**src/rtl/imem_arbiter.sv**
```systemverilog
// imem_arbiter: shares one single-cycle instruction memory between the fetch and loader ports.
// Ties alternate (round-robin). A locked loader may keep fetch waiting for at most MAX_WAIT cycles.
module imem_arbiter #(
  parameter int MAX_WAIT = 4
) (
  input  logic        Clk,
  input  logic        Rst,
  input  logic        F_Req,
  input  logic [31:0] F_Addr,
  output logic        F_Gnt,
  output logic        F_Valid,
  output logic [31:0] F_Data,
  input  logic        L_Req,
  input  logic        L_We,
  input  logic        L_Lock,
  input  logic [31:0] L_Addr,
  input  logic [31:0] L_WData,
  output logic        L_Gnt,
  output logic        L_Valid,
  output logic [31:0] L_RData,
  output logic [29:0] M_Addr,
  output logic        M_We,
  output logic [31:0] M_WData,
  input  logic [31:0] M_RData
);
  localparam int            CW   = (MAX_WAIT < 1) ? 1 : $clog2(MAX_WAIT + 1);
  localparam logic [CW-1:0] WMAX = CW'(MAX_WAIT);

  typedef enum logic [1:0] {IDLE, LAST_F, LAST_L, LOCK} state_t;

  state_t        state;
  logic [CW-1:0] wcnt;
  logic [29:0]   maddr_q;
  logic          unused_lsb;

  // Memory is word-addressed, so the byte offset does not take part.
  assign unused_lsb = ^{F_Addr[1:0], L_Addr[1:0]};

  always_comb begin
    F_Gnt = 1'b0;
    L_Gnt = 1'b0;
    if (!Rst) begin
      if (state == LOCK && L_Req) begin
        // Lock holds fetch off only until the wait counter reaches its bound.
        if (F_Req && wcnt == WMAX) F_Gnt = 1'b1;
        else                       L_Gnt = 1'b1;
      end else if (F_Req && L_Req) begin
        if (state == LAST_F) L_Gnt = 1'b1;
        else                 F_Gnt = 1'b1;
      end else begin
        F_Gnt = F_Req;
        L_Gnt = L_Req;
      end
    end
  end

  assign M_Addr  = F_Gnt ? F_Addr[31:2] : (L_Gnt ? L_Addr[31:2] : maddr_q);
  assign M_We    = L_Gnt & L_We;
  assign M_WData = L_Gnt ? L_WData : '0;

  always_ff @(posedge Clk) begin
    if (Rst) begin
      state   <= IDLE;
      wcnt    <= '0;
      F_Valid <= 1'b0;
      L_Valid <= 1'b0;
      F_Data  <= '0;
      L_RData <= '0;
      maddr_q <= '0;
    end else begin
      if (F_Gnt)      state <= LAST_F;
      else if (L_Gnt) state <= L_Lock ? LOCK : LAST_L;
      else            state <= IDLE;

      F_Valid <= F_Gnt;
      L_Valid <= L_Gnt;
      if (F_Gnt)          F_Data  <= M_RData;
      if (L_Gnt && !L_We) L_RData <= M_RData;
      if (F_Gnt || L_Gnt) maddr_q <= M_Addr;

      // Count only denials that keep the lock; anything else restarts the wait.
      if (state == LOCK && F_Req && L_Gnt && L_Lock)
        wcnt <= (wcnt == WMAX) ? wcnt : wcnt + CW'(1);
      else
        wcnt <= '0;
    end
  end

endmodule
```
**config.mk**
```make
export PLATFORM = ihp-sg13g2
export DESIGN_NAME = imem_arbiter
export DESIGN_NICKNAME = d
export VERILOG_FILES = /design/src/rtl/imem_arbiter.sv
export SDC_FILE = /design/constraint.sdc
export NUM_CORES = 1
export LEC_CHECK = 0
export ABC_CLOCK_PERIOD_IN_PS = 3300
export BUFFER_PORTS_ARGS = -buffer_cell sg13g2_buf_4
export CORE_ASPECT_RATIO = 1.2
export CORE_UTILIZATION = 45
export CTS_CLUSTER_DIAMETER = 50
export DETAILED_ROUTE_END_ITERATION = 10
export GPL_TIMING_DRIVEN = 0
export HOLD_SLACK_MARGIN = 0.1
export PLACE_DENSITY = 0.74
export REMOVE_ABC_BUFFERS = 1
export SLEW_MARGIN = 20
export SYNTH_ARGS = -nofsm -noshare
export SYNTH_HDL_FRONTEND = slang
export SYNTH_SLANG_ARGS = --single-unit
export TNS_END_PERCENT = 100
```
**constraint.sdc**
```tcl
create_clock -name Clk -period 3.3 [get_ports Clk]
set_clock_uncertainty 0.2 [all_clocks]
set_input_delay 0.33 -clock Clk [delete_from_list [all_inputs] [get_ports Clk]]
set_output_delay 0.33 -clock Clk [all_outputs]
set_load 0.1 [all_outputs]
```
# Yosys cells after proc, flatten, opt, wreduce, memory -nomap -nowiden
# Cells that the tools add are included.
# classes
add_sub_neg,1
multipliers,0
div,0
n_lt_le_gt_ge,0
n_eq_ne,3
shift,0
muxes,16
bitwise_logic,3
n_reduce_logical,11
# op_table
op,count
$mux W30,2
$mux W32,1
$mux W1,13
$logic_and A1 B1 Y1,7
$add A3 B1 Y3 const B,1
$eq A3 B3 Y1 const B,1
$reduce_or A3 Y1,1
$eq A2 B1 Y1 const B,1
$eq A2 B2 Y1 const B,1
$not A1 Y1,2
$reduce_or A2 Y1,1
$and A1 B1 Y1,1
$logic_not A1 Y1,1
$logic_or A1 B1 Y1,1
# word_totals
register_bits,101
latch_bits,0
ram_bits,0
romBits,0
input_bits,134
output_inout_bits,131
word_cells,42
mem_count,0

# Logic depth before layout (Yosys ltp)
# Gate-level depths: netlist of run 1.
# depth
ltp_word,9
mapped_depth,8
depth_no_buf,5

# Worst setup path after synthesis of run 1
# No wires, ideal clock.
# synth_timing
path_type,in2out
from,in F_Req
to,out M_Addr[0]
arrival_ns,1.524
required_ns,2.770
slack_ns,1.246
stages,7
path_cell_list,buf_8 > nand2b_1 > buf_2 > buf_1 > and3_1 > a221oi_1 > a21oi_1
# synth_via
elab_chain_len,6
word_cells_on_any_way,12
classes_between,mux (10); reduce/logical (2)
# synth_rtl
element,line,source
"start, declared",8,"input logic F_Req,"
"$logic_and A1 B1 Y1, on equally long branches","47, 45",
"$mux W1, on equally long branches","47, 45",
$mux W1,43,if (state == LOCK && L_Req) begin
$mux W1,42,if (!Rst) begin
$mux W30,57,assign M_Addr = F_Gnt ? F_Addr[31:2] : (L_Gnt ? L_Addr[31:2] : maddr_q);
$mux W30 *,57,
"end, declared",21,"output logic [29:0] M_Addr,"
# Mark *: on every way between the ends. The rest lies on a longest branch, timed or not.

# Final worst setup path of run 1
# layout_timing
from,reg state[1]
to,out M_Addr[17]
# layout_via
elab_chain_len,7
word_cells_on_any_way,13
classes_between,eq/ne (2); mux (10); reduce/logical (1)
# layout_rtl
element,line,source
"start, declared",31,state_t state;
"start signal, assigned",72,else if (L_Gnt) state <= L_Lock ? LOCK : LAST_L;
$eq A2 B1 Y1,48,if (state == LAST_F) L_Gnt = 1'b1;
$mux W1,48,
$mux W1,47,end else if (F_Req && L_Req) begin
$mux W1,43,
$mux W1,42,
$mux W30,57,
$mux W30 *,57,
# Marks and branches as above.

==> out/summary.txt, run 1 <==
Final RePlAce weighted congestion: 0.570
Via count: 7208
Worst-skew pair later-pin latency: 0.30 ns
Status: finished with violations
Total gr overflow: 0
Worst-path cell chain: buf_1, buf_2, buf_1, nor2b_1, a21o_1, buf_1, buf_2, nand2b_1, buf_1, buf_1, buf_1, a21oi_1, buf_4
CTS tree: built
IO Port Bufs: 260
Wirelength per Cell: 30.7 um
Routed WL: 37.3 mm
Layout area overhead: 58.1%
Worst R2R Start: state[1]
TritonCTS Buffers: 17
Worst-Margin Slew: 0.300 ns
Synthesized instance count: 717
Rel. slew slack: 88.0%
Most frequent cells in the layout: buf_4, buf_1, dfrbpq_1, tiehi, a21oi_1
Worst EP arrival: 2.59 ns
Die area: 37600 um2
R2r setup slk: 0.53 ns
CTS Buffer Depth: 2
NumNets Final: 1343
Commonest non-fill, non-tap cell in the layout: buf_4
Static leakage: 571 nW
Antenna-violating nets left: 0
Die Width: 180 um
Fin. Hold Viols: 0
Power Density: 212 nW/um2
Reg-to-Reg End: maddr_q[16]
Initial antenna violation count: 0
Critical path data required time: 2.77 ns
Post-route setup TNS: 0 ns
Vias per inst: 5.92
Crit end category: output port
Library cells used by synthesis: 28
HP Class: in2reg
Largest net degree at the start of global routing: 17
Syn. warnings: 1
CP dominant cell by count: buf_1
Dpl hpwl: 28.7 mm
# IOs: 265
Worst VDD drop: 6.50 mV
Crit-path max FO: 8
Max-slew violation count: 0
Fill cell count: 1129
Critical path depth: 13
Max-fanout violation count: 1
Clock transition at the registers of the reported paths: 0.03 ns
Antenna diodes: 0
Final Setup Violations: 0
Iteration-0 DRC Markers: 540
Post-synth top area share: 43.6%
Critical path's largest stage delay: 0.22 ns
Avg Cell Area, Syn: 15.8 um2
First-pass GRT wire length: 56.1 mm
Tap cells: 0
WP buf/inv: 9
Top cells by area, synth: dfrbpq_1, a221oi_1, a21oi_1
Seq/Total Area, Yosys: 43.6%
Initial Util: 46.2%
DP Cell Count: 1114
Flops & latches, synth: 101
Die Span Y: 209 um
Router iterations before antenna repair: 5
Period utilization: 94.7%
Final Non-Filler Cells: 1218
# Post-CTS Setup Buffers: 0
CP startpoint: state[1]
Worst setup path end: M_Addr[17]
Max cap viols: 0
Vias in the first global route: 7384
Core area: 24600 um2
CP Class: reg2out
GR Util All Layers: 13.1%
Root buf cell: buf_8
Failing checks: max-fanout violations
Total Power: 0.00381 W
Synth area leader: dfrbpq_1
FF-to-FF path depth: 12
Residual DRC: 0
Crit-path slowest cell: buf_1
WHS: 0.109 ns
CP startpoint kind: register
Clock sinks: 101
Crit path time final: 3.12 ns
Share of cells above drive strength 1: 23.6%
Largest delay share family, worst path: buffers and inverters
Mapped Area: 11400 um2
Fmax: 320 MHz
Site Rows: 45
RSZ-0062 raised after global routing: no
H-tree depth: 4
stage by stage:
step	instance area [um2]	utilization, %	setup WS [ns]
6_report	17900	73.0	0.176
3_3_place_gp	14900	60.8	-2.85
2_1_floorplan	11200	-	-1.29
4_1_cts	17900	73.0	0.0168
5_1_grt	17900	73.0	0.000977
3_5_place_dp	15900	64.6	-0.111
state kept, by name, summed over array words and instances, names as in the netlist:
signal and flops:
F_Valid 1, maddr_q 30, L_RData 32, wcnt 3
L_Valid 1, state 2, F_Data 32
layer usage:
layer   up-vias  global-route usage (%)  wire, um
Metal2     3368                    33.7     19100
Metal3      266                    19.9     16400
Metal1     3568                       -         -
Metal4        6                   0.615      1770
Metal5        -                       0        31
cells in the mapped netlist:
cell type and n:
dfrbpq_1 101, a21oi_1 93, nor3_1 91, and3_1 62, a221oi_1 60, buf_1 51, nor2b_1 36, inv_1 35
and2_1 34, mux2_1 32, nand3_1 32, o21ai_1 32, buf_2 30, buf_4 4, buf_16 3, buf_8 3
nand2_1 3, nand2b_1 3, a21o_1 2, nor2_1 2, and4_1 1, nand2_2 1, nand4_1 1, nor2b_2 1
or3_1 1, tiehi 1, xnor2_1 1, xor2_1 1
power by group:
part / internal, W / switching, W
combinational: 0.000326 / 0.000593
sequential: 0.00174 / 0.0000286
clock: 0.000736 / 0.000386
logic make-up (layout without fill, tap and decap cells):
kind of cell / count (synthesis) / after routing / synth area share (%)
compound gates: 187 / 187 / 17.9
xor+xnor: 2 / 2 / 0.256
buf+inv: 126 / 527 / 9.67
flops: 101 / 101 / 43.6
mux: 32 / 32 / 5.11
other cells: 1 / 101 / 0.0639
simple gates: 268 / 268 / 23.5
worst min-delay path, delay by kind of cell:
kind / cells / cell delay (ns)
buffers and inverters: 1 / 0.07
AND/OR/NAND/NOR: 2 / 0.13
layout make-up:
type                            instances  area [um2]  share of cell area [%]
Clock buffer                           17         749                    4.17
Tie cell                              101         733                    4.08
Sequential cell                       101        4950                    27.6
Multi-Input combinational cell        489        5310                    29.6
Inverter                               35         191                    1.06
Clock inverter                         11        59.9                   0.334
Timing Repair Buffer                  464        5960                    33.2
worst min-delay path by stage:
stage / startpoint / endpoint / slack (ns) / cells after the start
global placement: F_Data[30] / F_Data[30] / 0.1 / 2
CTS: L_Addr[24] / maddr_q[22] / 0.10 / 4
global route: L_Addr[13] / maddr_q[11] / 0.11 / 4
detailed placement: F_Data[21] / F_Data[21] / 0.10 / 2
finish: F_Addr[22] / maddr_q[20] / 0.11 / 3
floorplan: wcnt[0] / wcnt[0] / 0.09 / 1
timing repair:
| action | 4_1_cts | 5_1_grt |
|---|---|---|
| hold buffers | 76 | 0 |
| hold endpoints to repair | 96 | 0 |
| resized for setup | 2 | 7 |
| setup endpoints to repair | 8 | 23 |
(Power assumes the default switching activity.)
==> inputs of run 2 (changes only) <==
--- a/config.mk
+++ b/config.mk
@@ -6,14 +6,13 @@
 export NUM_CORES = 1
 export LEC_CHECK = 0
 export ABC_CLOCK_PERIOD_IN_PS = 3300
-export BUFFER_PORTS_ARGS = -buffer_cell sg13g2_buf_4
 export CORE_ASPECT_RATIO = 1.2
-export CORE_UTILIZATION = 45
+export CORE_UTILIZATION = 46
 export CTS_CLUSTER_DIAMETER = 50
 export DETAILED_ROUTE_END_ITERATION = 10
+export DONT_BUFFER_PORTS = 1
 export GPL_TIMING_DRIVEN = 0
 export HOLD_SLACK_MARGIN = 0.1
-export PLACE_DENSITY = 0.74
 export REMOVE_ABC_BUFFERS = 1
 export SLEW_MARGIN = 20
 export SYNTH_ARGS = -nofsm -noshare
==> run 2 against run 1 <==
The run still ends with max-fanout violations unresolved. Clock power about the same. Sequential cell count unchanged. First-iteration DRC count up 10%. Register-to-register slack got worse by 0.07 ns. Wire length shrank 1.5%. Hold slack improved by 0.023 ns. Sequential share of layout area rose by 5.3 points. Via count down 6.0%. Fmax decreased by 2.1%. Core utilization decreased by 11 points. Global-route usage shrank 0.50 points.
==> out/summary.txt, run 2 (synthesized netlist as in run 1, its figures left out) <==
Tap cells: 0 (unchanged)
Worst-skew pair later-pin latency: 0.29 ns (about the same)
Final worst slack: 0.108 ns (-0.0672 ns)
Status: finished with violations
Worst EP arrival: 2.66 ns (+0.07 ns)
Layout area overhead: 32.8%
Core Util, Final: 62.0% (-11 points)
Sw power: 0.000983 W (-2.3%)
Crit end category: output port
Antenna diodes: 0 (unchanged)
Sequential power share: 52.3% (+5.8 points)
Max cap viols: 0 (unchanged)
# Post-CTS Setup Buffers: 0 (unchanged)
Comb pwr share: 17.0% (-7.1 points)
Root buf cell: buf_8
Critical path data required time: 2.77 ns (about the same)
CTS Buffer Depth: 2 (unchanged)
Failing checks: max-fanout violations
R2r setup slk: 0.46 ns (-0.07 ns)
Metal4 WL post-DR: 2.81 mm (+58%)
Multi-input logic area: 5410 um2 (+2.0%)
Residual DRC: 0 (unchanged)
Initial Util: 46.7% (+0.47 points)
Router iterations before antenna repair: 7 (+2)
Clock sinks: 101 (unchanged)
Fin. Hold Viols: 0 (unchanged)
Crit path time final: 3.19 ns (+0.0672 ns)
Post-route setup TNS: 0 ns (unchanged)
Worst R2R Start: state[1]
Fmax: 313 MHz (-2.1%)
Vias in the first global route: 6547 (-11%)
CP Class: reg2out
Worst-Margin Slew: 0.929 ns (+0.629 ns)
Wl on Metal2: 17.3 mm (-9.2%)
TritonCTS Buffers: 17 (unchanged)
Rel. slew slack: 62.9% (-25 points)
WHS: 0.132 ns (+0.0231 ns)
Die Width: 178 um (-0.88%)
Vias per inst: 6.75 (+14%)
Total gr overflow: 0 (unchanged)
First-pass GRT wire length: 52.2 mm (-6.9%)
GR Util All Layers: 12.6% (-0.50 points)
Crit-path max FO: 8 (unchanged)
IO Port Bufs: 0 (-100%)
Final Setup Violations: 0 (unchanged)
Largest regs: F_Data x32, L_RData x32, maddr_q x30
Most frequent cells in the layout: dlygate4sd3_1, buf_1, dfrbpq_1, tiehi, nor3_1
Power Density: 243 nW/um2 (+15%)
Wirelength per Cell: 36.6 um (+20%)
Metal3 wire length: 16.6 mm (+0.70%)
Critical path's largest stage delay: 0.72 ns (+0.50 ns)
CP startpoint: state[1]
Reg-to-Reg End: state[0]
Worst setup path end: M_Addr[11]
Worst VDD drop: 3.09 mV (-52%)
Site Rows: 45 (unchanged)
Fill cell count: 1215 (+7.6%)
Iteration-0 DRC Markers: 595 (+10%)
Clock power frac: 30.7% (+1.3 points)
CP startpoint kind: register
Final Non-Filler Cells: 1004 (-18%)
# IOs: 265 (unchanged)
Largest net degree at the start of global routing: 94 (+77)
H-tree depth: 4 (unchanged)
Pint: 0.00268 W (-4.3%)
Max-slew violation count: 0 (unchanged)
Via count: 6775 (-6.0%)
Clock transition at the registers of the reported paths: 0.03 ns (about the same)
NumNets Final: 1129 (-16%)
Die area: 37000 um2 (-1.8%)
Pre-CTS WS: -0.240 ns (-0.129 ns)
Initial antenna violation count: 0 (unchanged)
Final RePlAce weighted congestion: 0.559 (-1.9%)
Period utilization: 96.7% (+2.0 points)
Share of cells above drive strength 1: 5.38% (-18 points)
Static leakage: 693 nW (+21%)
Dpl hpwl: 25.2 mm (-12%)
HP Class: reg2reg
Routed WL: 36.8 mm (-1.5%)
DP Cell Count: 829 (-26%)
RSZ-0062 raised after global routing: yes
Worst-path cell chain: buf_1, buf_2, buf_2, nor2b_1, a21o_2, buf_2, nand2b_1, buf_1, buf_1, a21oi_1
Sw Ratio: 26.8% (+0.40 points)
Register area: 4950 um2 (unchanged)
Antenna-violating nets left: 0 (unchanged)
CTS tree: built
Core area: 24300 um2 (-1.0%)
Die Span Y: 207 um (-0.91%)
FF-to-FF path depth: 12 (unchanged)
Max-fanout violation count: 1 (unchanged)
Crit-path slowest cell: a21oi_1
Commonest non-fill, non-tap cell in the layout: dlygate4sd3_1
run 2: through the flow:
step / power, W / instance area (um2)
floorplan: 0.00230 / 11200
global placement: 0.00237 / 11200
detailed placement: 0.00240 / 11900
CTS: 0.00367 / 14900
global route: 0.00377 / 15100
finish: 0.00367 / 15100
run 2: worst max-delay path: cells and delay by family, from the launching register on:
kind	cells	cell delay, ns
buffers and inverters	6	1.02
AOI/OAI and AO/OA	2	0.94
and+or+nand+nor	2	0.22
DFF	1	0.17
run 2: routing by layer:
layer	vias to the layer above	GRT usage (%)	share of wire, %
Metal5	-	0	0.25
Metal4	13	1.24	7.6
Metal3	421	20.1	45
Metal2	3205	30.4	47
Metal1	3136	-	-
run 2: how the worst min path moves through the flow:
stage	start	slack, ns	depth (start not counted)	endpoint
finish	wcnt[0]	0.13	1	wcnt[0]
detailed placement	wcnt[0]	0.11	1	wcnt[0]
global placement	wcnt[0]	0.11	1	wcnt[0]
CTS	wcnt[0]	0.13	1	wcnt[0]
floorplan	wcnt[0]	0.09	1	wcnt[0]
global route	wcnt[0]	0.15	1	wcnt[0]
run 2: area by class of cell:
class	count	area share, %
Tie cell	101	4.86
Inverter	35	1.26
Timing Repair Buffer	250	19.8
Multi-Input combinational cell	489	35.9
Sequential cell	101	32.8
Clock inverter	11	0.397
Clock buffer	17	4.97
run 2: power groups by stage:
stage               logic, W  clock network [W]  registers (W)
floorplan           0.000381                  0        0.00192
global placement    0.000436                  0        0.00193
detailed placement  0.000469                  0        0.00193
CTS                 0.000608            0.00114        0.00192
global route        0.000659            0.00118        0.00192
finish              0.000625            0.00113        0.00192
run 2: timing repair:
item | CTS | global route
pin swaps | 3 | 2
endpoints found under the setup margin | 64 | 28
gates resized for setup | 33 | 4
endpoints found under the hold margin | 98 | 0
gates cloned | 0 | 0
hold buffers | 126 | 0
==> inputs of run 3 (changes only) <==
--- a/config.mk
+++ b/config.mk
@@ -5,13 +5,13 @@
 export SDC_FILE = /design/constraint.sdc
 export NUM_CORES = 1
 export LEC_CHECK = 0
+export ABC_AREA = 1
 export ABC_CLOCK_PERIOD_IN_PS = 3300
 export CORE_ASPECT_RATIO = 1.2
-export CORE_UTILIZATION = 46
+export CORE_UTILIZATION = 35
 export CTS_CLUSTER_DIAMETER = 50
 export DETAILED_ROUTE_END_ITERATION = 10
 export DONT_BUFFER_PORTS = 1
-export GPL_TIMING_DRIVEN = 0
 export HOLD_SLACK_MARGIN = 0.1
 export REMOVE_ABC_BUFFERS = 1
 export SLEW_MARGIN = 20
==> run 3 against run 2 <==
The run still ends with max-fanout violations unresolved. Cell count decreased by 8.1%. Clock-buffer cell count is the same. Fmax up 31%. Cell area decreased by 14%. Total power down 3.8%. Combinational power is 21% lower. Largest cell class is now flip-flops and latches.
==> out/summary.txt, run 3 <==
Syn. warnings: 1 (unchanged)
Library cells used by synthesis: 21 (-25%)
Commonest non-fill, non-tap cell in the layout: nand2_1
WP buf/inv: 6 (unchanged)
RSZ-0062 raised after global routing: no
Tap cells: 0 (unchanged)
Crit end category: output port
Worst-path cell chain: inv_4, buf_1, nand2_1, a21oi_2, nand2_2, buf_1, buf_1, buf_1, nand2_1, nand2_1, nand2_1, nand2_1, buf_2
Largest delay share family, worst path: buffers and inverters
Synth area leader: dfrbpq_1
Final Setup Violations: 0 (unchanged)
WHS: 0.133 ns (+0.00107 ns)
Worst-Margin Slew: 0.472 ns (-0.457 ns)
Vias in the first global route: 4807 (-27%)
# Post-CTS Setup Buffers: 0 (unchanged)
Mapped Area: 9070 um2 (-20%)
# resized after CTS: 0 (-100%)
Worst-skew pair later-pin latency: 0.29 ns (about the same)
Core Util, Final: 51.2% (-11 points)
Crit-path slowest cell: buf_1
# IOs: 265 (unchanged)
Worst VDD drop: 8.38 mV (+170%)
Flops & latches, synth: 101 (unchanged)
Worst R2R Start: state[0]
Top cells by area, synth: dfrbpq_1, nand2_1, a21oi_1
Post-route setup TNS: 0 ns (unchanged)
CP startpoint: Rst
Max-slew violation count: 0 (unchanged)
Initial antenna violation count: 0 (unchanged)
Most common cell in the netlist: nand2_1
Pre-CTS WS: 0.806 ns (+1.05 ns)
Rel. slew slack: 81.2% (+18 points)
Hold path start: wcnt[1]
Most frequent cells in the layout: nand2_1, dfrbpq_1, tiehi
Post-cts hold buffer count: 100 (-21%)
CTS tree: built
First-pass GRT wire length: 36.0 mm (-31%)
Max cap viols: 0 (unchanged)
Synthesized instance count: 610 (-15%)
Total gr overflow: 0 (unchanged)
Worst EP arrival: 1.91 ns (-0.75 ns)
Failing checks: max-fanout violations
Router iterations before antenna repair: 4 (-3)
Crit-path max FO: 8 (unchanged)
CP startpoint kind: input port
Dpl hpwl: 18.0 mm (-29%)
Layout area overhead: 43.7%
Vias per inst: 5.19 (-23%)
Routed WL: 24.7 mm (-33%)
Iteration-0 DRC Markers: 183 (-69%)
Fin. Hold Viols: 0 (unchanged)
CP Class: in2out
NumNets Final: 1048 (-7.2%)
Max-fanout violation count: 1 (unchanged)
TritonCTS Buffers: 17 (unchanged)
Critical path's largest stage delay: 0.21 ns (-0.51 ns)
Period utilization: 73.8% (-23 points)
IO Port Bufs: 0 (unchanged)
Initial Util: 35.6% (-11 points)
Clock sinks: 101 (unchanged)
CP dominant cell by count: nand2_1
Die Width: 182 um (+2.0%)
Die Span Y: 211 um (+2.0%)
Antenna diodes: 0 (unchanged)
Commonest cells post-synth: nand2_1, dfrbpq_1, nor2_1
Root buf cell: buf_8
Share of cells above drive strength 1: 9.32% (+3.9 points)
Core area: 25500 um2 (+4.6%)
Largest net degree at the start of global routing: 63 (-33%)
Antenna-violating nets left: 0 (unchanged)
CTS Buffer Depth: 2 (unchanged)
Final worst slack: 0.864 ns (+0.755 ns)
HP Class: reg2reg
Site Rows: 46 (+2.2%)
Seq/Total Area, Yosys: 54.6% (+11 points)
Residual DRC: 0 (unchanged)
Clock transition at the registers of the reported paths: 0.03 ns (about the same)
Power Density: 271 nW/um2 (+11%)
Static leakage: 873 nW (+26%)
Post-synth top area share: 54.6% (+11 points)
Crit path time final: 2.44 ns (-0.755 ns)
Largest regs: F_Data x32, L_RData x32, maddr_q x30
Via count: 4786 (-29%)
Status: finished with violations
Fmax: 410 MHz (+31%)
GR Util All Layers: 8.33% (-4.3 points)
Main synth FF type: dfrbpq_1
H-tree depth: 4 (unchanged)
Wirelength per Cell: 26.8 um (-27%)
Avg Cell Area, Syn: 14.9 um2 (-6.1%)
Total Power: 0.00353 W (-3.8%)
Die area: 38400 um2 (+4.0%)
Final RePlAce weighted congestion: 0.589 (+5.3%)
Critical path data required time: 2.77 ns (about the same)
[run 3: changes by cell type after synthesis, sizes merged, moves of 32 or more]
cell	before	now
and2	34	0
nand2	4	159
nor2	2	70
buf	91	42
and3	62	0
mux2	32	0
nor3	91	33
a221oi	60	0
[run 3: kinds of logic after synthesis]
logic type	Yosys count	share of synthesized area, %
xor gates and xnor gates	2	0.320
and+or+nand+nor	327	28.3
DFF	101	54.6
AOI/OAI and AO/OA	95	9.56
other	1	0.0800
buffers and inverters	84	7.20
[run 3: final timing paths]
path | endpoint | cells past startpoint | slack [ns]
worst max register to register | L_RData[7] | 11 | 1.11
worst max-delay path | M_Addr[9] | 13 | 0.86
worst min register to register | wcnt[1] | 2 | 0.13
worst min-delay path | wcnt[1] | 2 | 0.13
[run 3: worst reg2reg max path, stage by stage (launching register included)]
cell           delay (ns)
dfrbpq_1             0.19
inv_1                0.05
a21oi_2              0.18
nand2_2              0.18
nor2_2               0.25
inv_4                0.08
buf_1                0.14
buf_1                0.15
buf_1                0.14
nor2_1               0.08
nor3_1               0.04
dlygate4sd3_1        0.39
[run 3: through the flow]
| stage | instances | cell area, um2 |
|---|---|---|
| floorplan | 668 | 9380 |
| global placement | 784 | 10500 |
| detailed placement | 784 | 10500 |
| CTS | 912 | 13000 |
| global route | 923 | 13000 |
| finish | 923 | 13000 |
[run 3: metal layers]
| metal | global-route usage, % | vias up | wire [um] |
|---|---|---|---|
| Metal3 | 14.2 | 72 | 12100 |
| Metal5 | 0 | - | 0 |
| Metal2 | 19.7 | 2175 | 12100 |
| Metal1 | - | 2539 | - |
| Metal4 | 0 | 0 | 483 |
[run 3: area by class of cell]
| class | instances | area (um2) |
|---|---|---|
| fill | 1440 | 12400 |
| sequential | 101 | 4950 |
| clock inverter | 11 | 59.9 |
| inverter | 42 | 240 |
| clock buffer | 17 | 749 |
| tie | 101 | 733 |
| timing repair buffer | 227 | 2840 |
| multi-input combinational | 424 | 3460 |
[run 3: power breakdown]
part / total (W) / internal (W) / switching, W
clock network: 0.00111 / 0.000735 / 0.000371
logic: 0.000494 / 0.000170 / 0.000324
registers: 0.00193 / 0.00174 / 0.000186
